Note: the PDK is modified. The flow below ran on IHP SG13G2 with a modified .lib file, in which the cells' delays, pin capacitances and power were randomly rescaled. The results are therefore not those of the original IHP SG13G2. The other PDK files (.lef, .gds, wire RC) are unchanged.

[src/rtl/alu_pkg.sv]
// Shared ALU result types: opcode encodings, packed flag word and queue entry layout.
package alu_pkg;

    typedef enum logic [2:0] {
        OP_ADD = 3'b000,
        OP_SUB = 3'b001,
        OP_AND = 3'b010,
        OP_OR  = 3'b011,
        OP_XOR = 3'b100,
        OP_SLT = 3'b101
    } alu_op_e;

    typedef struct packed {
        logic z;
        logic n;
        logic c;
        logic v;
    } alu_flags_t;

    typedef struct packed {
        alu_op_e    op;
        logic [31:0] y;
        alu_flags_t flags;
    } alu_entry_t;

endpackage

[src/rtl/alu_res_fifo.sv]
// Storage and pointer logic for the ALU result queue: registered-occupancy FIFO, no bypass.
module alu_res_fifo #(
    parameter int unsigned DEPTH = 4,
    parameter int unsigned W     = 39
) (
    input  logic                         clk,
    input  logic                         rst,
    input  logic                         i_wr_valid,
    output logic                         o_wr_ready,
    input  logic [W-1:0]                 i_wr_data,
    output logic                         o_rd_valid,
    input  logic                         i_rd_ready,
    output logic [W-1:0]                 o_rd_data,
    output logic [$clog2(DEPTH+1)-1:0]   o_count
);

    localparam int unsigned PTR_W = $clog2(DEPTH);
    localparam int unsigned CNT_W = $clog2(DEPTH + 1);

    logic [W-1:0]     r_mem [DEPTH];
    logic [PTR_W-1:0] r_wr_ptr;
    logic [PTR_W-1:0] r_rd_ptr;
    logic [CNT_W-1:0] r_count;
    logic             w_push;
    logic             w_pop;

    // Handshake readiness depends only on registered occupancy, never on i_rd_ready.
    assign o_wr_ready = (r_count != CNT_W'(DEPTH));
    assign o_rd_valid = (r_count != '0);
    assign w_push     = i_wr_valid && o_wr_ready;
    assign w_pop      = o_rd_valid && i_rd_ready;
    assign o_rd_data  = r_mem[r_rd_ptr];
    assign o_count    = r_count;

    always_ff @(posedge clk) begin
        if (w_push && !rst) begin
            r_mem[r_wr_ptr] <= i_wr_data;
        end
    end

    always_ff @(posedge clk or posedge rst) begin
        if (rst) begin
            r_wr_ptr <= '0;
            r_rd_ptr <= '0;
            r_count  <= '0;
        end else begin
            if (w_push) begin
                r_wr_ptr <= r_wr_ptr + PTR_W'(1);
            end
            if (w_pop) begin
                r_rd_ptr <= r_rd_ptr + PTR_W'(1);
            end
            case ({w_push, w_pop})
                2'b10:   r_count <= r_count + CNT_W'(1);
                2'b01:   r_count <= r_count - CNT_W'(1);
                default: r_count <= r_count;
            endcase
        end
    end

endmodule

[src/rtl/alu_result_queue.sv]
// ALU result queue top: entry packing around alu_res_fifo plus optional sticky carry/overflow.
// Define ALU_RESULT_QUEUE_STICKY_EN to add sticky_c/sticky_v/sticky_clr.
module alu_result_queue
    import alu_pkg::*;
#(
    parameter int unsigned DEPTH = 4,
    parameter int unsigned OP_W  = 3
) (
    input  logic                        clk,
    input  logic                        rst,
    input  logic                        in_valid,
    output logic                        in_ready,
    input  logic [OP_W-1:0]             in_op,
    input  logic [31:0]                 in_y,
    input  logic [3:0]                  in_flags,
    output logic                        out_valid,
    input  logic                        out_ready,
    output logic [OP_W-1:0]             out_op,
    output logic [31:0]                 out_y,
    output logic [3:0]                  out_flags,
`ifdef ALU_RESULT_QUEUE_STICKY_EN
    output logic                        sticky_c,
    output logic                        sticky_v,
    input  logic                        sticky_clr,
`endif
    output logic [$clog2(DEPTH+1)-1:0]  count
);

    localparam int unsigned ENT_W = OP_W + 32 + 4;

    logic [ENT_W-1:0] w_wr_data;
    logic [ENT_W-1:0] w_rd_data;

    assign w_wr_data = {in_op, in_y, in_flags};
    assign {out_op, out_y, out_flags} = w_rd_data;

    alu_res_fifo #(
        .DEPTH (DEPTH),
        .W     (ENT_W)
    ) u_fifo (
        .clk        (clk),
        .rst        (rst),
        .i_wr_valid (in_valid),
        .o_wr_ready (in_ready),
        .i_wr_data  (w_wr_data),
        .o_rd_valid (out_valid),
        .i_rd_ready (out_ready),
        .o_rd_data  (w_rd_data),
        .o_count    (count)
    );

`ifdef ALU_RESULT_QUEUE_STICKY_EN
    alu_flags_t w_in_flags;
    logic       w_arith_push;
    logic       r_sticky_c;
    logic       r_sticky_v;

    assign w_in_flags   = alu_flags_t'(in_flags);
    assign w_arith_push = in_valid && in_ready &&
                          ((in_op == OP_W'(OP_ADD)) || (in_op == OP_W'(OP_SUB)));

    // A qualifying set on the same edge as sticky_clr leaves the bit at 1.
    always_ff @(posedge clk or posedge rst) begin
        if (rst) begin
            r_sticky_c <= 1'b0;
            r_sticky_v <= 1'b0;
        end else begin
            r_sticky_c <= (r_sticky_c && !sticky_clr) || (w_arith_push && w_in_flags.c);
            r_sticky_v <= (r_sticky_v && !sticky_clr) || (w_arith_push && w_in_flags.v);
        end
    end

    assign sticky_c = r_sticky_c;
    assign sticky_v = r_sticky_v;
`endif

endmodule

[config.mk]
export PLATFORM = ihp-sg13g2
export DESIGN_NAME = alu_result_queue
export DESIGN_NICKNAME = d
export VERILOG_FILES = /design/src/rtl/alu_pkg.sv /design/src/rtl/alu_res_fifo.sv /design/src/rtl/alu_result_queue.sv
export SDC_FILE = /design/constraint.sdc
export NUM_CORES = 1
export LEC_CHECK = 0
export BUFFER_PORTS_ARGS = -buffer_cell sg13g2_buf_4
export CAP_MARGIN = 30
export CORE_MARGIN = 20
export CORE_UTILIZATION = 58
export CTS_BUF_LIST = sg13g2_buf_16
export CTS_CLUSTER_DIAMETER = 100
export DETAILED_ROUTE_END_ITERATION = 8
export LIB_FILES = /design/modified/sg13g2_stdcell_typ_1p20V_25C.lib
export PLACE_DENSITY = 0.82
export SETUP_SLACK_MARGIN = 0.02
export SLEW_MARGIN = 20
export SYNTH_ARGS = -nofsm -noshare
export SYNTH_HDL_FRONTEND = slang
export SYNTH_SLANG_ARGS = --single-unit
export TNS_END_PERCENT = 20
[constraint.sdc]
create_clock -name clk -period 2.4 [get_ports clk]
set_input_delay 0.48 -clock clk [delete_from_list [all_inputs] [get_ports clk]]
set_output_delay 0.48 -clock clk [all_outputs]
set_load 0.02 [all_outputs]
[ihp-sg13g2_excerpts/config.mk]
# Excerpt of ihp-sg13g2/config.mk
# The design's config.mk overrides what is set with ?=.
export DONT_USE_CELLS += \
sg13g2_lgcp_1 \
sg13g2_sighold \
sg13g2_slgcp_1 \
sg13g2_dfrbp_2
export IO_PLACER_V ?= Metal2
export IO_PLACER_H ?= Metal3
export MIN_ROUTING_LAYER    ?= Metal2
export MAX_ROUTING_LAYER    ?= Metal5
[ihp-sg13g2_excerpts/tech.lef]
# Excerpt of ihp-sg13g2/lef/sg13g2_tech.lef
LAYER Metal1
  TYPE ROUTING ;
  DIRECTION HORIZONTAL ;
  PITCH 0.42 ;
  WIDTH 0.16 ;
END Metal1
LAYER Metal2
  TYPE ROUTING ;
  DIRECTION VERTICAL ;
  PITCH 0.48 ;
  WIDTH 0.20 ;
END Metal2
LAYER Metal3
  TYPE ROUTING ;
  DIRECTION HORIZONTAL ;
  PITCH 0.42 ;
  WIDTH 0.20 ;
END Metal3
LAYER Metal4
  TYPE ROUTING ;
  DIRECTION VERTICAL ;
  PITCH 0.48 ;
  WIDTH 0.20 ;
END Metal4
LAYER Metal5
  TYPE ROUTING ;
  DIRECTION HORIZONTAL ;
  PITCH 0.42 ;
  WIDTH 0.20 ;
END Metal5
# Excerpt of ihp-sg13g2/lef/sg13g2_stdcell.lef
SITE CoreSite
  CLASS CORE ;
  SIZE 0.48 BY 3.78 ;
END CoreSite
[ihp-sg13g2_excerpts/setRC.tcl]
# Excerpt of ihp-sg13g2/setRC.tcl
# kohm/um and pF/um, for estimates until the routed wires are extracted.
set_layer_rc -layer Metal2 -resistance 2.53519E-03 -capacitance 1.69121E-04
set_layer_rc -layer Metal3 -resistance 1.54329E-03 -capacitance 1.82832E-04
set_layer_rc -layer Metal4 -resistance 6.31424E-04 -capacitance 1.66454E-04
set_layer_rc -layer Metal5 -resistance 6.84051E-04 -capacitance 8.57431E-05
set_wire_rc -signal -resistance 2.07259E-03 -capacitance 1.73072E-04
set_wire_rc -clock -resistance 2.48603E-03 -capacitance 1.44812E-04
[ihp-sg13g2_excerpts/modified/cells.lib]
/* Modified .lib (not the original IHP SG13G2 values) */
/* Excerpt of the modified library that the flow read. It holds, for a selection of cell families,
   the type with the most total area after synthesis of the first run. Some cells of the worst setup
   path after layout of the first run are included. Delay tables are given for some arcs of that
   path, cut to the rows and columns near its slews and loads. Of an arc's conditions, only those
   that set its delay on the path are kept. The other tables are samples, cut to their first index
   points. Everything else is left out. */
/* /design/modified/sg13g2_stdcell_typ_1p20V_25C.lib (modified) */
library (sg13g2_stdcell_typ_1p20V_25C) {
  delay_model : table_lookup;
  capacitive_load_unit (1,pf);
  leakage_power_unit : "1pW";
  time_unit : "1ns";
  voltage_unit : "1V";
  nom_voltage : 1.2;
  power_lut_template (POWER_7x7ds1) {
    variable_1 : input_transition_time;
    variable_2 : total_output_net_capacitance;
  }
  lu_table_template (TIMING_DELAY_7x7ds1) {
    variable_1 : input_net_transition;
    variable_2 : total_output_net_capacitance;
  }
  power_lut_template (passive_POWER_7x1ds1) {
    variable_1 : input_transition_time;
  }
  cell (sg13g2_a21oi_1) {
    area : 9.072;
    cell_leakage_power : 133.938;
    pin (Y) {
      direction : "output";
      function : "!((A1*A2)+B1)";
      max_capacitance : 0.3;
      timing () {
        related_pin : "A1";
        timing_sense : negative_unate;
        timing_type : combinational;
        cell_rise (TIMING_DELAY_7x7ds1) {
          index_1 ("0.0186, 0.0966, 0.174");
          index_2 ("0.001, 0.0234, 0.039");
          values ( \
            "0.0708344, 0.269842, 0.405791", \
            "0.109698, 0.318855, 0.455445", \
            "0.130972, 0.360063, 0.498391" \
          );
        }
      }
    }
    pin (A1) {
      direction : "input";
      capacitance : 0.00367698;
    }
    pin (A2) {
      direction : "input";
      capacitance : 0.00372038;
    }
    pin (B1) {
      direction : "input";
      capacitance : 0.00351151;
    }
  }
  cell (sg13g2_and4_1) {
    area : 14.5152;
    cell_leakage_power : 350.91;
    pin (X) {
      direction : "output";
      function : "(A*B*C*D)";
      max_capacitance : 0.3;
      timing () {
        related_pin : "A";
        timing_sense : positive_unate;
        timing_type : combinational;
        cell_rise (TIMING_DELAY_7x7ds1) {
          index_1 ("0.0186, 0.0966");
          index_2 ("0.001, 0.0234");
          values ( \
            "0.127437, 0.220248", \
            "0.161123, 0.254703" \
          );
        }
      }
    }
    pin (A) {
      direction : "input";
      capacitance : 0.00331768;
    }
    pin (B) {
      direction : "input";
      capacitance : 0.00349411;
    }
    pin (C) {
      direction : "input";
      capacitance : 0.00348767;
    }
    pin (D) {
      direction : "input";
      capacitance : 0.00349881;
    }
  }
  cell (sg13g2_buf_4) {
    area : 14.5152;
    pin (X) {
      direction : "output";
      function : "A";
      max_capacitance : 1.2;
      timing () {
        related_pin : "A";
        timing_sense : positive_unate;
        timing_type : combinational;
        cell_rise (TIMING_DELAY_7x7ds1) {
          index_1 ("0.0966, 0.174, 0.3294");
          index_2 ("0.0936, 0.156, 0.2592");
          values ( \
            "0.301073, 0.370704, 0.485147", \
            "0.351921, 0.421283, 0.535302", \
            "0.430329, 0.497936, 0.612013" \
          );
        }
        cell_fall (TIMING_DELAY_7x7ds1) {
          index_1 ("0.0186, 0.0966, 0.174");
          index_2 ("0.001, 0.0936");
          values ( \
            "0.0992869, 0.201367", \
            "0.158754, 0.262437", \
            "0.197995, 0.304995" \
          );
        }
      }
    }
    pin (A) {
      direction : "input";
      capacitance : 0.00459067;
    }
  }
  cell (sg13g2_buf_8) {
    area : 23.5872;
    cell_leakage_power : 1073.67;
    pin (X) {
      direction : "output";
      function : "A";
      max_capacitance : 2.4;
      internal_power () {
        related_pin : "A";
        rise_power (POWER_7x7ds1) {
          index_1 ("0.0186, 0.0966, 0.174");
          index_2 ("0.001, 0.1872, 0.312");
          values ( \
            "0.0527756, 0.0588115, 0.0591168", \
            "0.051736, 0.0559126, 0.0573567", \
            "0.0523856, 0.0550384, 0.0553682" \
          );
        }
      }
    }
    pin (A) {
      direction : "input";
      capacitance : 0.0106216;
    }
  }
  cell (sg13g2_dfrbpq_1) {
    area : 48.9888;
    cell_leakage_power : 929.139;
    pin (Q) {
      direction : "output";
      function : "IQ";
      max_capacitance : 0.3;
    }
    pin (CLK) {
      direction : "input";
      capacitance : 0.00304665;
      internal_power () {
        rise_power (passive_POWER_7x1ds1) {
          index_1 ("0.0186, 0.0966");
          values ( \
            "0.0133666, 0.0128992" \
          );
        }
      }
    }
    pin (D) {
      direction : "input";
      capacitance : 0.00156158;
    }
    pin (RESET_B) {
      direction : "input";
      capacitance : 0.00559533;
    }
    ff (IQ,IQN) {
      clear : "RESET_B'";
      clocked_on : "CLK";
      next_state : "D";
    }
  }
  cell (sg13g2_dfrbpq_2) {
    area : 50.8032;
    pin (Q) {
      direction : "output";
      function : "IQ";
      max_capacitance : 0.6;
      timing () {
        related_pin : "CLK";
        timing_sense : non_unate;
        timing_type : rising_edge;
        cell_rise (TIMING_DELAY_7x7ds1) {
          index_1 ("0.0186, 0.0966");
          index_2 ("0.001, 0.0468");
          values ( \
            "0.266292, 0.3804", \
            "0.325995, 0.440088" \
          );
        }
      }
    }
    pin (CLK) {
      direction : "input";
      capacitance : 0.00305697;
    }
    pin (D) {
      direction : "input";
      capacitance : 0.00156561;
    }
    pin (RESET_B) {
      direction : "input";
      capacitance : 0.00564379;
    }
    ff (IQ,IQN) {
      clear : "RESET_B'";
      clocked_on : "CLK";
      next_state : "D";
    }
  }
  cell (sg13g2_inv_1) {
    area : 5.4432;
    cell_leakage_power : 132.937;
    pin (Y) {
      direction : "output";
      function : "!(A)";
      max_capacitance : 0.3;
      timing () {
        related_pin : "A";
        timing_sense : negative_unate;
        timing_type : combinational;
        cell_rise (TIMING_DELAY_7x7ds1) {
          index_1 ("0.0186, 0.0966");
          index_2 ("0.001, 0.0234, 0.039");
          values ( \
            "0.0220042, 0.0908397, 0.137107", \
            "0.0426217, 0.136296, 0.184406" \
          );
        }
      }
    }
    pin (A) {
      direction : "input";
      capacitance : 0.00418648;
    }
  }
  cell (sg13g2_mux2_1) {
    area : 18.144;
    cell_leakage_power : 325.167;
    pin (X) {
      direction : "output";
      function : "(!S*A0)+(S*A1)";
      max_capacitance : 0.3;
      internal_power () {
        related_pin : "S";
        rise_power (POWER_7x7ds1) {
          index_1 ("0.0186, 0.0966");
          index_2 ("0.001, 0.0234, 0.039");
          values ( \
            "0.0158843, 0.0165504, 0.0165985", \
            "0.0157245, 0.0163568, 0.016459" \
          );
        }
      }
    }
    pin (A0) {
      direction : "input";
      capacitance : 0.00314202;
    }
    pin (A1) {
      direction : "input";
      capacitance : 0.00325961;
    }
    pin (S) {
      direction : "input";
      capacitance : 0.00570685;
    }
  }
  cell (sg13g2_mux4_1) {
    area : 38.1024;
    pin (X) {
      direction : "output";
      function : "(A0*(!S0*!S1))+(A1*(S0*!S1))+(A2*(!S0*S1))+(A3*(S0*S1))";
      max_capacitance : 0.3;
      timing () {
        related_pin : "S0";
        timing_sense : negative_unate;
        timing_type : combinational;
        when : "(A2 * !A3 * S1)";
        cell_fall (TIMING_DELAY_7x7ds1) {
          index_1 ("0.0966, 0.174, 0.3294");
          index_2 ("0.001, 0.0234");
          values ( \
            "0.363363, 0.488608", \
            "0.402512, 0.52762", \
            "0.460114, 0.584927" \
          );
        }
      }
    }
    pin (A0) {
      direction : "input";
      capacitance : 0.00314411;
    }
    pin (A1) {
      direction : "input";
      capacitance : 0.00311851;
    }
    pin (A2) {
      direction : "input";
      capacitance : 0.00314259;
    }
    pin (A3) {
      direction : "input";
      capacitance : 0.00321238;
    }
    pin (S0) {
      direction : "input";
      capacitance : 0.00932112;
    }
    pin (S1) {
      direction : "input";
      capacitance : 0.0056704;
    }
  }
  cell (sg13g2_nand3_1) {
    area : 9.072;
    cell_leakage_power : 104.622;
    pin (Y) {
      direction : "output";
      function : "!(A*B*C)";
      max_capacitance : 0.3;
      timing () {
        related_pin : "A";
        timing_sense : negative_unate;
        timing_type : combinational;
        cell_rise (TIMING_DELAY_7x7ds1) {
          index_1 ("0.0186, 0.0966, 0.174");
          index_2 ("0.001, 0.0234");
          values ( \
            "0.0268995, 0.0938566", \
            "0.0517589, 0.138986", \
            "0.0640946, 0.174849" \
          );
        }
      }
    }
    pin (A) {
      direction : "input";
      capacitance : 0.00394528;
    }
    pin (B) {
      direction : "input";
      capacitance : 0.004123;
    }
    pin (C) {
      direction : "input";
      capacitance : 0.00408146;
    }
  }
  cell (sg13g2_nor2b_1) {
    area : 9.072;
    cell_leakage_power : 162.823;
    pin (Y) {
      direction : "output";
      function : "!(A+!B_N)";
      max_capacitance : 0.3;
      timing () {
        related_pin : "A";
        timing_sense : negative_unate;
        timing_type : combinational;
        cell_rise (TIMING_DELAY_7x7ds1) {
          index_1 ("0.0186, 0.0966");
          index_2 ("0.001, 0.0234, 0.039");
          values ( \
            "0.0388542, 0.184897, 0.284082", \
            "0.0640795, 0.223696, 0.323007" \
          );
        }
      }
    }
    pin (A) {
      direction : "input";
      capacitance : 0.00315736;
    }
    pin (B_N) {
      direction : "input";
      capacitance : 0.0024472;
    }
  }
  cell (sg13g2_o21ai_1) {
    area : 9.072;
    cell_leakage_power : 189.96;
    pin (Y) {
      direction : "output";
      function : "!((A1+A2)*B1)";
      max_capacitance : 0.3;
      timing () {
        related_pin : "A1";
        timing_sense : negative_unate;
        timing_type : combinational;
        cell_rise (TIMING_DELAY_7x7ds1) {
          index_1 ("0.0186, 0.0966");
          index_2 ("0.001, 0.0234");
          values ( \
            "0.0748625, 0.250462", \
            "0.10679, 0.286756" \
          );
        }
      }
    }
    pin (A1) {
      direction : "input";
      capacitance : 0.00387728;
    }
    pin (A2) {
      direction : "input";
      capacitance : 0.00384169;
    }
    pin (B1) {
      direction : "input";
      capacitance : 0.00369107;
    }
  }
  cell (sg13g2_tiehi) {
    area : 7.2576;
    cell_leakage_power : 67.9373;
    pin (L_HI) {
      direction : "output";
      function : "1";
    }
  }
  cell (sg13g2_xnor2_1) {
    area : 14.5152;
    cell_leakage_power : 266.831;
    pin (Y) {
      direction : "output";
      function : "!(A^B)";
      max_capacitance : 0.3;
      timing () {
        related_pin : "A";
        timing_sense : non_unate;
        timing_type : combinational;
        cell_rise (TIMING_DELAY_7x7ds1) {
          index_1 ("0.0186, 0.0966");
          index_2 ("0.001, 0.0234, 0.039");
          values ( \
            "0.0826821, 0.283351, 0.420047", \
            "0.124545, 0.332246, 0.469496" \
          );
        }
      }
    }
    pin (A) {
      direction : "input";
      capacitance : 0.00668993;
    }
    pin (B) {
      direction : "input";
      capacitance : 0.00605509;
    }
  }
}
(results with the modified .lib)
### The excerpt's cells in the synthesized netlist of the first run

Instances and area
* dfrbpq_1: number 163, total area 7985.2 sq um
* mux2_1: number 157, total area 2848.6 sq um
* mux4_1: number 39, total area 1486.0 sq um
* buf_8: number 11, total area 259.5 sq um
* buf_4: number 7, total area 101.6 sq um
* xnor2_1: number 4, total area 58.1 sq um
* and4_1: number 3, total area 43.5 sq um
* nand3_1: number 4, total area 36.3 sq um
* a21oi_1: number 3, total area 27.2 sq um
* nor2b_1: number 3, total area 27.2 sq um
* o21ai_1: number 2, total area 18.1 sq um
* inv_1: number 2, total area 10.9 sq um
* tiehi: number 1, total area 7.3 sq um
* types not in the excerpt (13): number 33, total area 484.4 sq um
* all cells: number 432, total area 13393.9 sq um

### Worst setup path after layout of the first run, arc by arc

With extracted wires. A load is pins plus wire; the timer also models wire resistance, so a delay can differ from the table's value at that load.

* kind: flip-flop to output port
* launch clock arrival: 0.5280 ns

Arcs
* dfrbpq_2: timing arc CLK -> Q, edge in and out rise -> rise, wire delay to the input 0.0000 ns, input slew 0.0348 ns, load capacitance 0.0303 pF, cell delay 0.3516 ns
* buf_4: timing arc A -> X, edge in and out rise -> rise, wire delay to the input 0.0003 ns, input slew 0.1152 ns, load capacitance 0.1112 pF, cell delay 0.3313 ns
* mux4_1: timing arc S0 -> X, edge in and out rise -> fall, wire delay to the input 0.0014 ns, input slew 0.1943 ns, load capacitance 0.0149 pF, cell delay 0.4873 ns
* buf_4: timing arc A -> X, edge in and out fall -> fall, wire delay to the input 0.0004 ns, input slew 0.1190 ns, load capacitance 0.0244 pF, cell delay 0.1964 ns

* arrival time: 1.8970 ns
* required time: 1.9200 ns
* slack: 0.0230 ns

(results with the modified .lib)
==> flow_summary_export.csv, run 1 <==
group,metric,value,unit
run_status,status,"finished with violations",
run_status,violations,"max-fanout violations",
drt,metal2_length,13200,um
die,die-height,192,um
drt,ant_nets,0,
timing,period_minus_slack,2.38,ns
finish,n_antenna_cell,0,
timing,drv_fanout,1,
logic_synthesis,avgSynthCellArea,31.0,um^2
die,io_pins,87,
finish,final_common_cell,"dfrbpq_1",
cts,cts_buffers,49,
logic_synthesis,synth_area_leaders,"dfrbpq_1, mux2_1, mux4_1, buf_8, buf_16",
finish,fin_nets,778,
finish,multi_input_area,4710,um^2
die,die-area,36900,um^2
timing,maxSlewViolCount,0,
finish,drive_gt1_share,23.4,%
cts,cts_root_buf,"buf_16",
cts,cts_hold_buf,0,
timing,maxSlewHeadroom,80.9,%
die,std_cell_rows,39,
placed_design,gp_congestion,0.511,
timing,final-setup-viol-count,0,
logic_synthesis,ys_warn_count,1,
global_routing,grt-ovfl-total,0,
placed_design,io_buffers,86,
power_and_ir_drop,power.total,0.0180,W
worst_setup_path,critPathRequiredTime,1.92,ns
drt,wl_per_cell,31.4,um
drt,dr_wl_metal3,9780,um
worst_setup_path,crit_path_max_fanout,7,
drt,drt-total-wl,23100,um
cts,cts.sinks,163,
power_and_ir_drop,power_density,1000,nW/um^2
worst_setup_path,cpMostUsedCell,"buf_4",
finish,final-seq-area,7990,um^2
logic_synthesis,netlist.area_leader.share,59.6,%
drt,drtIter0Drc,160,
drt,num_vias,4202,
timing,fin_skew,0.0234,ns
worst_setup_path,crit_path_end_kind,"output port",
timing,rsz0062_at_grt,"true",
power_and_ir_drop,vdd_drop_max,7700,uV
finish,fill_cells,721,
global_routing,antenna_found_initial,0,
drt,routed-wl-metal4,191,um
cts,clk_latency,0.55,ns
worst_setup_path,cpPeakStageDelay,0.49,ns
drt,dr.pass1.iters,4,
timing,setup_ws,0.0230,ns
timing,tightestPinTransition,0.478,ns
global_routing,grt_use_total,8.69,%
timing,final_hold_viol_count,0,
drt,viasPerCell,5.71,
finish,fin_area,17900,um^2
finish,mostFrequentLayoutCells,"dfrbpq_1, mux2_1, tiehi",
logic_synthesis,yosys.area.top_type,"dfrbpq_1",
placed_design,dpl_cell_area,15600,um^2
worst_setup_path,cp-start-kind,"register",
global_routing,grt_pass1_vias,4876,
die,initial_core_util,59.9,%
job,drv_cap,0,
die,n_tap_cell,0,
cts,cts_tree,"done",
power_and_ir_drop,power_leakage,652,nW
die,fp.coreArea,22400,um^2
global_routing,grt_pass1_wl,35600,um
placed_design,dp_hpwl,16400,um
worst_setup_path,crit_family,"buffers and inverters",
timing,fin_crit_sh,99.0,%
cts,clockBufferDepth,3,
worst_setup_path,crit_buf_inv,2,
logic_synthesis,syn-cell-area,13400,um^2
logic_synthesis,ys_seq_area_share,59.6,%
finish,synthToLayoutAreaGrowth,33.9,%
worst_setup_path,crit_chain,"buf_4 -> mux4_1 -> buf_4",
timing,fmax,421,MHz
worst_setup_path,cp_slowest_cell,"mux4_1",
placed_design,place_ws,0.227,ns
logic_synthesis,ys_ff_latch,163,
drt,drc,0,
logic_synthesis,netlist_instances,432,
cts,htreeDepth,5,
cts,clkSlewWorstSetupHoldPaths,0.03,ns
finish,final_util,80.2,%
hold_path,hp-class,"input port to register",
drt,routed.top_layer,"Metal4",
global_routing,grt_start_max_net_pins,17,
die,die_w,192,um
worst_setup_path,arrival,1.90,ns
logic_synthesis,yosysUniqueCellTypes,26,
worst_setup_path,worstSetupPathType,"register to output port",
## Yosys cell counts
cell type,number
a21o_1,1
a21oi_1,3
a221oi_1,1
and3_1,1
and4_1,3
buf_1,7
buf_16,5
buf_2,5
buf_4,7
buf_8,11
dfrbpq_1,163
inv_1,2
mux2_1,157
mux4_1,39
nand2_1,3
nand2_2,1
nand2b_1,3
nand3_1,4
nor2_1,1
nor2_2,1
nor2b_1,3
nor2b_2,2
nor3_1,2
o21ai_1,2
tiehi,1
xnor2_1,4
## stage by stage
| step | TNS [ns] | hold slack, ns | cells |
|---|---|---|---|
| 2_1_floorplan | 0 | 0.493 | 587 |
| 3_3_place_gp | 0 | 0.510 | 683 |
| 3_5_place_dp | 0 | 0.515 | 683 |
| 4_1_cts | -0.0237 | 0.237 | 735 |
| 5_1_grt | -0.205 | 0.180 | 736 |
| 6_report | 0 | 0.264 | 736 |
## worst reg2reg max path: stages (launching register included)
cell	delay (ns)
dfrbpq_1	0.44
nand2_2	0.19
and4_1	0.33
buf_1	0.49
mux2_1	0.42
## cell type report
cell class | instances | area share (%)
Clock buffer | 49 | 12.4
Clock inverter | 3 | 0.0911
Inverter | 2 | 0.0607
Multi-Input combinational cell | 231 | 26.3
Sequential cell | 163 | 44.6
Tie cell | 156 | 6.32
Timing Repair Buffer | 132 | 10.3
## worst paths after layout
kind                                        to  slack, ns  cells past startpoint           startpoint
setup / recovery                      out_y[2]       0.02                      3   u_fifo.r_rd_ptr[0]
hold / removal             u_fifo.r_mem[2][13]       0.26                      2              in_y[9]
setup reg to reg            u_fifo.r_mem[3][7]       0.34                      4    u_fifo.o_count[2]
hold reg to reg            u_fifo.r_mem[2][13]       0.53                      1  u_fifo.r_mem[2][13]
max in group asynchronous   u_fifo.r_wr_ptr[0]       1.88                      2                  rst
min in group asynchronous    u_fifo.o_count[2]       0.48                      2                  rst
## routing by layer
| layer | global-route usage [%] | vias to the layer above |
|---|---|---|
| Metal2 | 22.5 | 1945 |
| Metal5 | 0 | - |
| Metal3 | 13.3 | 25 |
| Metal1 | - | 2232 |
| Metal4 | 0 | 0 |
## cells by family after synthesis
group	share of synthesized area, %
AO/OA/AOI/OAI	0.542
other	0.0542
AND/OR/NAND/NOR	1.80
flip-flops	59.6
XOR/XNOR	0.433
buffers and inverters	5.19
multiplexers	32.4
## sequential cells by signal, summed over array words and instances (netlist names)
signal and count:
u_fifo.r_wr_ptr 2, u_fifo.r_mem 156, u_fifo.o_count 3, u_fifo.r_rd_ptr 2
## repair_timing
item	4_1_cts	5_1_grt
endpoints found under the setup margin	38	25
gates resized for setup	17	3
cloned	0	0
pin swaps	0	0
setup buffers	0	1
## power breakdown
part	internal (W)	switching (W)	total, W
Sequential	0.00668	0.000558	0.00724
Combinational	0.00380	0.00151	0.00531
Clock	0.00423	0.00121	0.00544
Power figures use the tool's default switching activity.
==> inputs of run 2 (changes only) <==
--- a/config.mk
+++ b/config.mk
@@ -18,5 +18,6 @@
 export SLEW_MARGIN = 20
 export SYNTH_ARGS = -nofsm -noshare
 export SYNTH_HDL_FRONTEND = slang
+export SYNTH_HIERARCHICAL = 1
 export SYNTH_SLANG_ARGS = --single-unit
 export TNS_END_PERCENT = 20
==> constraint.sdc (replaced) <==
create_clock -name clk -period 2.7 [get_ports clk]
set_input_delay 0.54 -clock clk [delete_from_list [all_inputs] [get_ports clk]]
set_output_delay 0.54 -clock clk [all_outputs]
set_load 0.02 [all_outputs]
(results with the modified .lib)
==> flow_summary_export.csv, run 2 <==
group,metric,value,unit
run_status,violations,"max-fanout violations",
worst_setup_path,crit_chain,"buf_4 -> buf_4 -> mux4_1 -> buf_4",
placed_design,io_buffers,86,
finish,final_util,80.4,%
finish,largest_register,"u_fifo/r_mem",
die,die-area,36600,um^2
drt,drtIter0Drc,187,
timing,fmax,380,MHz
timing,period_minus_slack,2.63,ns
finish,fin_nets,781,
finish,fill_cells,713,
global_routing,antenna_found_initial,0,
power_and_ir_drop,power_leakage,644,nW
logic_synthesis,synth_flop_cell,"dfrbpq_1",
logic_synthesis,synth.most_common_cell,"dfrbpq_1",
die,std_cell_rows,39,
die,initial_core_util,59.7,%
die,n_tap_cell,0,
worst_setup_path,cpMostUsedCell,"buf_4",
logic_synthesis,avgSynthCellArea,30.8,um^2
timing,fin_skew,0.0110,ns
finish,mostFrequentLayoutCells,"dfrbpq_1, mux2_1, tiehi",
drt,dr.pass1.iters,4,
timing,fin_crit_sh,97.5,%
logic_synthesis,syn-cell-area,13300,um^2
finish,n_antenna_cell,0,
placed_design,dp_hpwl,16500,um
placed_design,placed_cells,687,
worst_setup_path,critPathRequiredTime,2.16,ns
worst_setup_path,worstSetupPathType,"register to output port",
logic_synthesis,synthTopCellsByCount,"dfrbpq_1, mux2_1, mux4_1",
global_routing,grt_use_total,8.74,%
logic_synthesis,ys_warn_count,4,
run_status,status,"finished with violations",
global_routing,grt-ovfl-total,0,
finish,final_common_cell,"dfrbpq_1",
timing,maxSlewViolCount,0,
cts,cts.sinks,163,
drt,wl_per_cell,31.8,um
finish,largest_reg_flops,156,
cts,cts_tree,"done",
job,drv_cap,0,
die,die_w,191,um
logic_synthesis,yosysUniqueCellTypes,25,
cts,htreeDepth,5,
logic_synthesis,netlist.area_leader.share,60.2,%
global_routing,grt_pass1_vias,4874,
worst_setup_path,crit_path_max_fanout,6,
finish,layout.cells.non_filler,739,
worst_setup_path,arrival,2.09,ns
worst_setup_path,cp_slowest_cell,"mux4_1",
finish,synthToLayoutAreaGrowth,34.6,%
placed_design,gp_congestion,0.529,
die,fp.coreArea,22200,um^2
logic_synthesis,netlist_instances,431,
power_and_ir_drop,power_density,896,nW/um^2
cts,clk_latency,0.54,ns
drt,ant_nets,0,
drt,num_vias,4232,
timing,drv_fanout,1,
worst_setup_path,crit_path_end_kind,"output port",
timing,tightestPinTransition,0.482,ns
global_routing,grt_start_max_net_pins,17,
finish,final-seq-area,7990,um^2
timing,final.setup.tns,0,ns
power_and_ir_drop,vdd_drop_max,12400,uV
worst_setup_path,cp-start-kind,"register",
logic_synthesis,ys_ff_latch,163,
logic_synthesis,yosys.area.top_type,"dfrbpq_1",
timing,rsz0062_at_grt,"true",
cts,cts_buffers,49,
die,io_pins,87,
hold_path,hp-class,"input port to register",
die,die-height,191,um
cts,clockBufferDepth,3,
timing,maxSlewHeadroom,80.8,%
worst_setup_path,cpPeakStageDelay,0.42,ns
drt,drt-total-wl,23500,um
timing,final_hold_viol_count,0,
finish,drive_gt1_share,21.8,%
timing,final-setup-viol-count,0,
cts,cts_root_buf,"buf_16",
logic_synthesis,synth_area_leaders,"dfrbpq_1, mux2_1, mux4_1, buf_16, buf_4",
logic_synthesis,ys_seq_area_share,60.2,%
cts,clkSlewWorstSetupHoldPaths,0.03,ns
drt,viasPerCell,5.73,
global_routing,grt_pass1_wl,36000,um
drt,drc,0,
finish,multi_input_area,4700,um^2
[run 2: final timing paths]
check / slack [ns] / to / start / depth (start not counted)
setup reg to reg: 0.47 / u_fifo/r_mem[2][7] / u_fifo/o_count[1] / 6
hold / removal: 0.32 / u_fifo/r_rd_ptr[1] / out_ready / 3
setup / recovery: 0.07 / out_y[22] / u_fifo/r_rd_ptr[0] / 4
max in group asynchronous: 2.11 / u_fifo/r_rd_ptr[0] / rst / 2
hold reg to reg: 0.53 / u_fifo/r_mem[1][34] / u_fifo/r_mem[1][34] / 1
min in group asynchronous: 0.55 / u_fifo/o_count[2] / rst / 2
[run 2: stage by stage]
step                      hold WS [ns]  setup slack (ns)  power (W)  instance area (um^2)
after floorplan                  0.494             0.694    0.00960                 14400
after global placement           0.511             0.427     0.0110                 15600
after detailed placement         0.515             0.368     0.0111                 15600
after CTS                        0.297            0.0252     0.0161                 17800
after global routing             0.280           -0.0225     0.0164                 17900
final                            0.325            0.0684     0.0160                 17900
[run 2: per-layer routing]
layer   GRT usage [%]  routed length, um
Metal5              0                  0
Metal3           13.3               9860
Metal4              0                220
Metal2           22.7              13400
[run 2: area by class of cell]
| type | count | area share, % |
|---|---|---|
| clock inverter | 3 | 0.0915 |
| sequential | 163 | 44.7 |
| tie | 156 | 6.34 |
| clock buffer | 49 | 12.4 |
| multi-input combinational | 232 | 26.3 |
| inverter | 2 | 0.0610 |
| timing repair buffer | 134 | 10.0 |
[run 2: logic make-up after synthesis]
kind of cell	after synthesis	share of synthesized area, %
multiplexers	196	32.7
AO/OA/AOI/OAI	5	0.369
XOR/XNOR	5	0.547
buffers and inverters	35	4.38
AND/OR/NAND/NOR	26	1.81
other	1	0.0547
flip-flops	163	60.2
[run 2: report_power, final]
part           internal [W]  switching (W)  total (W)
Clock               0.00376        0.00107    0.00483
Sequential          0.00594       0.000528    0.00647
Combinational       0.00336        0.00135    0.00470
Total                0.0131        0.00294     0.0160
[run 2: critical path, delay by kind of cell, from the launching register on]
family / cells / cell delay, ns
flops: 1 / 0.38
buf+inv: 3 / 0.77
mux: 1 / 0.42
[run 2: what timing repair did]
item                       CTS  global route
gates cloned                 0             0
setup endpoints to repair   19            10
gates resized for setup      6             1
setup buffers                0             0
hold buffers                 0             0
==> inputs of run 3 (changes only) <==
--- a/config.mk
+++ b/config.mk
@@ -7,13 +7,13 @@
 export LEC_CHECK = 0
 export BUFFER_PORTS_ARGS = -buffer_cell sg13g2_buf_4
 export CAP_MARGIN = 30
-export CORE_MARGIN = 20
+export CORE_MARGIN = 18
 export CORE_UTILIZATION = 58
 export CTS_BUF_LIST = sg13g2_buf_16
 export CTS_CLUSTER_DIAMETER = 100
 export DETAILED_ROUTE_END_ITERATION = 8
 export LIB_FILES = /design/modified/sg13g2_stdcell_typ_1p20V_25C.lib
-export PLACE_DENSITY = 0.82
+export PLACE_DENSITY = 0.86
 export SETUP_SLACK_MARGIN = 0.02
 export SLEW_MARGIN = 20
 export SYNTH_ARGS = -nofsm -noshare
(results with the modified .lib)
==> flow_summary_export.csv, run 3 (synthesized netlist as in run 2, its figures left out) <==
group,metric,value,unit
timing,fin_skew,0.0100,ns
drt,wl_per_cell,31.6,um
worst_setup_path,cpMostUsedCell,"buf_4",
worst_setup_path,rrSetupSlack,0.39,ns
power_and_ir_drop,power_density,896,nW/um^2
worst_setup_path,crit_chain,"buf_2 -> buf_4 -> mux4_1 -> buf_4",
finish,largest_reg_flops,156,
worst_setup_path,cp-start-kind,"register",
hold_path,hp-class,"input port to register",
finish,fin_nets,776,
power_and_ir_drop,power_leakage,648,nW
placed_design,gp_congestion,0.500,
hold_path,min_from,"in_y[10]",
timing,final_hold_viol_count,0,
worst_setup_path,arrival,2.03,ns
worst_setup_path,crit_family,"buffers and inverters",
finish,drive_gt1_share,22.3,%
finish,synthToLayoutAreaGrowth,34.3,%
finish,final_common_cell,"dfrbpq_1",
job,drv_cap,0,
hold_path,hold_depth,2,
power_and_ir_drop,vdd_drop_max,13100,uV
cts,cts_buffers,49,
drt,drt-total-wl,23200,um
timing,maxSlewViolCount,0,
timing,period_minus_slack,2.57,ns
timing,fmax,389,MHz
run_status,status,"finished with violations",
die,die-area,35100,um^2
placed_design,dp_hpwl,15900,um
worst_setup_path,cp.depth,4,
die,initial_core_util,59.7,%
worst_setup_path,worst_r2r_startpoint,"u_fifo/o_count[1]",
global_routing,grt_start_max_net_pins,17,
finish,final_util,80.2,%
die,io_pins,87,
timing,fin_crit_sh,95.2,%
worst_setup_path,crit_path_end_kind,"output port",
worst_setup_path,crit_path_max_fanout,4,
drt,drtIter0Drc,161,
global_routing,antenna_found_initial,0,
drt,dr.pass1.iters,4,
global_routing,grt_use_total,8.96,%
cts,clk_latency,0.54,ns
global_routing,grt_pass1_vias,4939,
worst_setup_path,worstSetupPathType,"register to output port",
timing,drv_fanout,1,
cts,cts.sinks,163,
global_routing,grt_pass1_wl,36200,um
drt,viasPerCell,5.84,
worst_setup_path,reg2reg_depth,6,
cts,clockBufferDepth,3,
die,fp.coreArea,22200,um^2
worst_setup_path,reg2reg_to,"u_fifo/r_mem[0][3]",
cts,cts_hold_buf,0,
timing,rsz0062_at_grt,"false",
timing,tightestPinTransition,0.504,ns
timing,final-setup-viol-count,0,
global_routing,grt-ovfl-total,0,
placed_design,io_buffers,86,
worst_setup_path,cp_slowest_cell,"mux4_1",
cts,postCtsSetupBuffers,0,
power_and_ir_drop,power.total,0.0160,W
worst_setup_path,crit_buf_inv,3,
drt,num_vias,4284,
timing,maxSlewHeadroom,79.9,%
worst_setup_path,crit_path_start,"u_fifo/r_rd_ptr[0]",
die,n_tap_cell,0,
die,die_w,187,um
cts,cts_root_buf,"buf_16",
finish,n_antenna_cell,0,
die,die-height,187,um
hold_path,hold_end,"u_fifo/r_mem[2][14]",
die,std_cell_rows,39,
worst_setup_path,critPathRequiredTime,2.16,ns
worst_setup_path,cpPeakStageDelay,0.45,ns
finish,largest_register,"u_fifo/r_mem",
finish,mostFrequentLayoutCells,"dfrbpq_1, mux2_1, tiehi",
drt,drc,0,
cts,cts_tree,"done",
cts,htreeDepth,5,
drt,ant_nets,0,
run_status,violations,"max-fanout violations",
cts,clkSlewWorstSetupHoldPaths,0.04,ns
==> run 3: cell types whose count changed in the layout (fill, tap and decap cells not counted) <==
cell,previous run,this run
buf_4,93,91
buf_1,26,18
buf_2,7,12
==> run 3: worst register-to-register path, stage delays in order (launching register included) <==
cell	delay, ns
dfrbpq_1	0.41
nor2_1	0.19
nand2_2	0.19
nand3_1	0.13
buf_1	0.29
buf_1	0.48
mux2_1	0.41
==> run 3: where the power goes <==
group / switching [W] / total (W) / internal (W)
clock network: 0.00107 / 0.00484 / 0.00376
registers: 0.000516 / 0.00645 / 0.00594
logic: 0.00133 / 0.00468 / 0.00334
total: 0.00292 / 0.0160 / 0.0130
==> run 3: cell type report <==
class	count	area, um^2
clock buffer	49	2220
clock inverter	3	16.3
fill	711	4410
inverter	2	10.9
multi-input combinational	232	4700
sequential	163	7990
tie	156	1130
timing repair buffer	129	1750
==> run 3: layer usage <==
metal | vias to the layer above | global-route usage (%) | routed length, um | part of all wire [%]
Metal4 | 0 | 0 | 177 | 0.76
Metal3 | 38 | 13.8 | 9760 | 42
Metal2 | 2016 | 23.1 | 13200 | 57
Metal5 | - | 0 | 0 | 0
Metal1 | 2230 | - | - | -
==> run 3: worst max path at each step <==
stage	end	slack, ns
after floorplan	out_flags[0]	0.69
after global placement	u_fifo/r_mem[1][35]	0.41
after detailed placement	u_fifo/r_mem[1][2]	0.40
after CTS	out_y[23]	-0.01
after global routing	out_y[24]	0.02
final	out_y[24]	0.13
==> run 3: repair_timing <==
item                                    CTS  global route
endpoints found under the setup margin   29            26
gates resized for setup                   8            12
hold endpoints to repair                  0             0
==> run 3: metrics by stage <==
step                hold WS, ns  setup TNS, ns  cells  setup slack [ns]  instance area [um^2]
finish                    0.338              0    734             0.130                 17800
global route              0.301              0    734            0.0236                 17800
CTS                       0.302        -0.0129    734           -0.0129                 17800
detailed placement        0.514              0    682             0.396                 15500
global placement          0.511              0    682             0.408                 15500
floorplan                 0.494              0    586             0.694                 14400
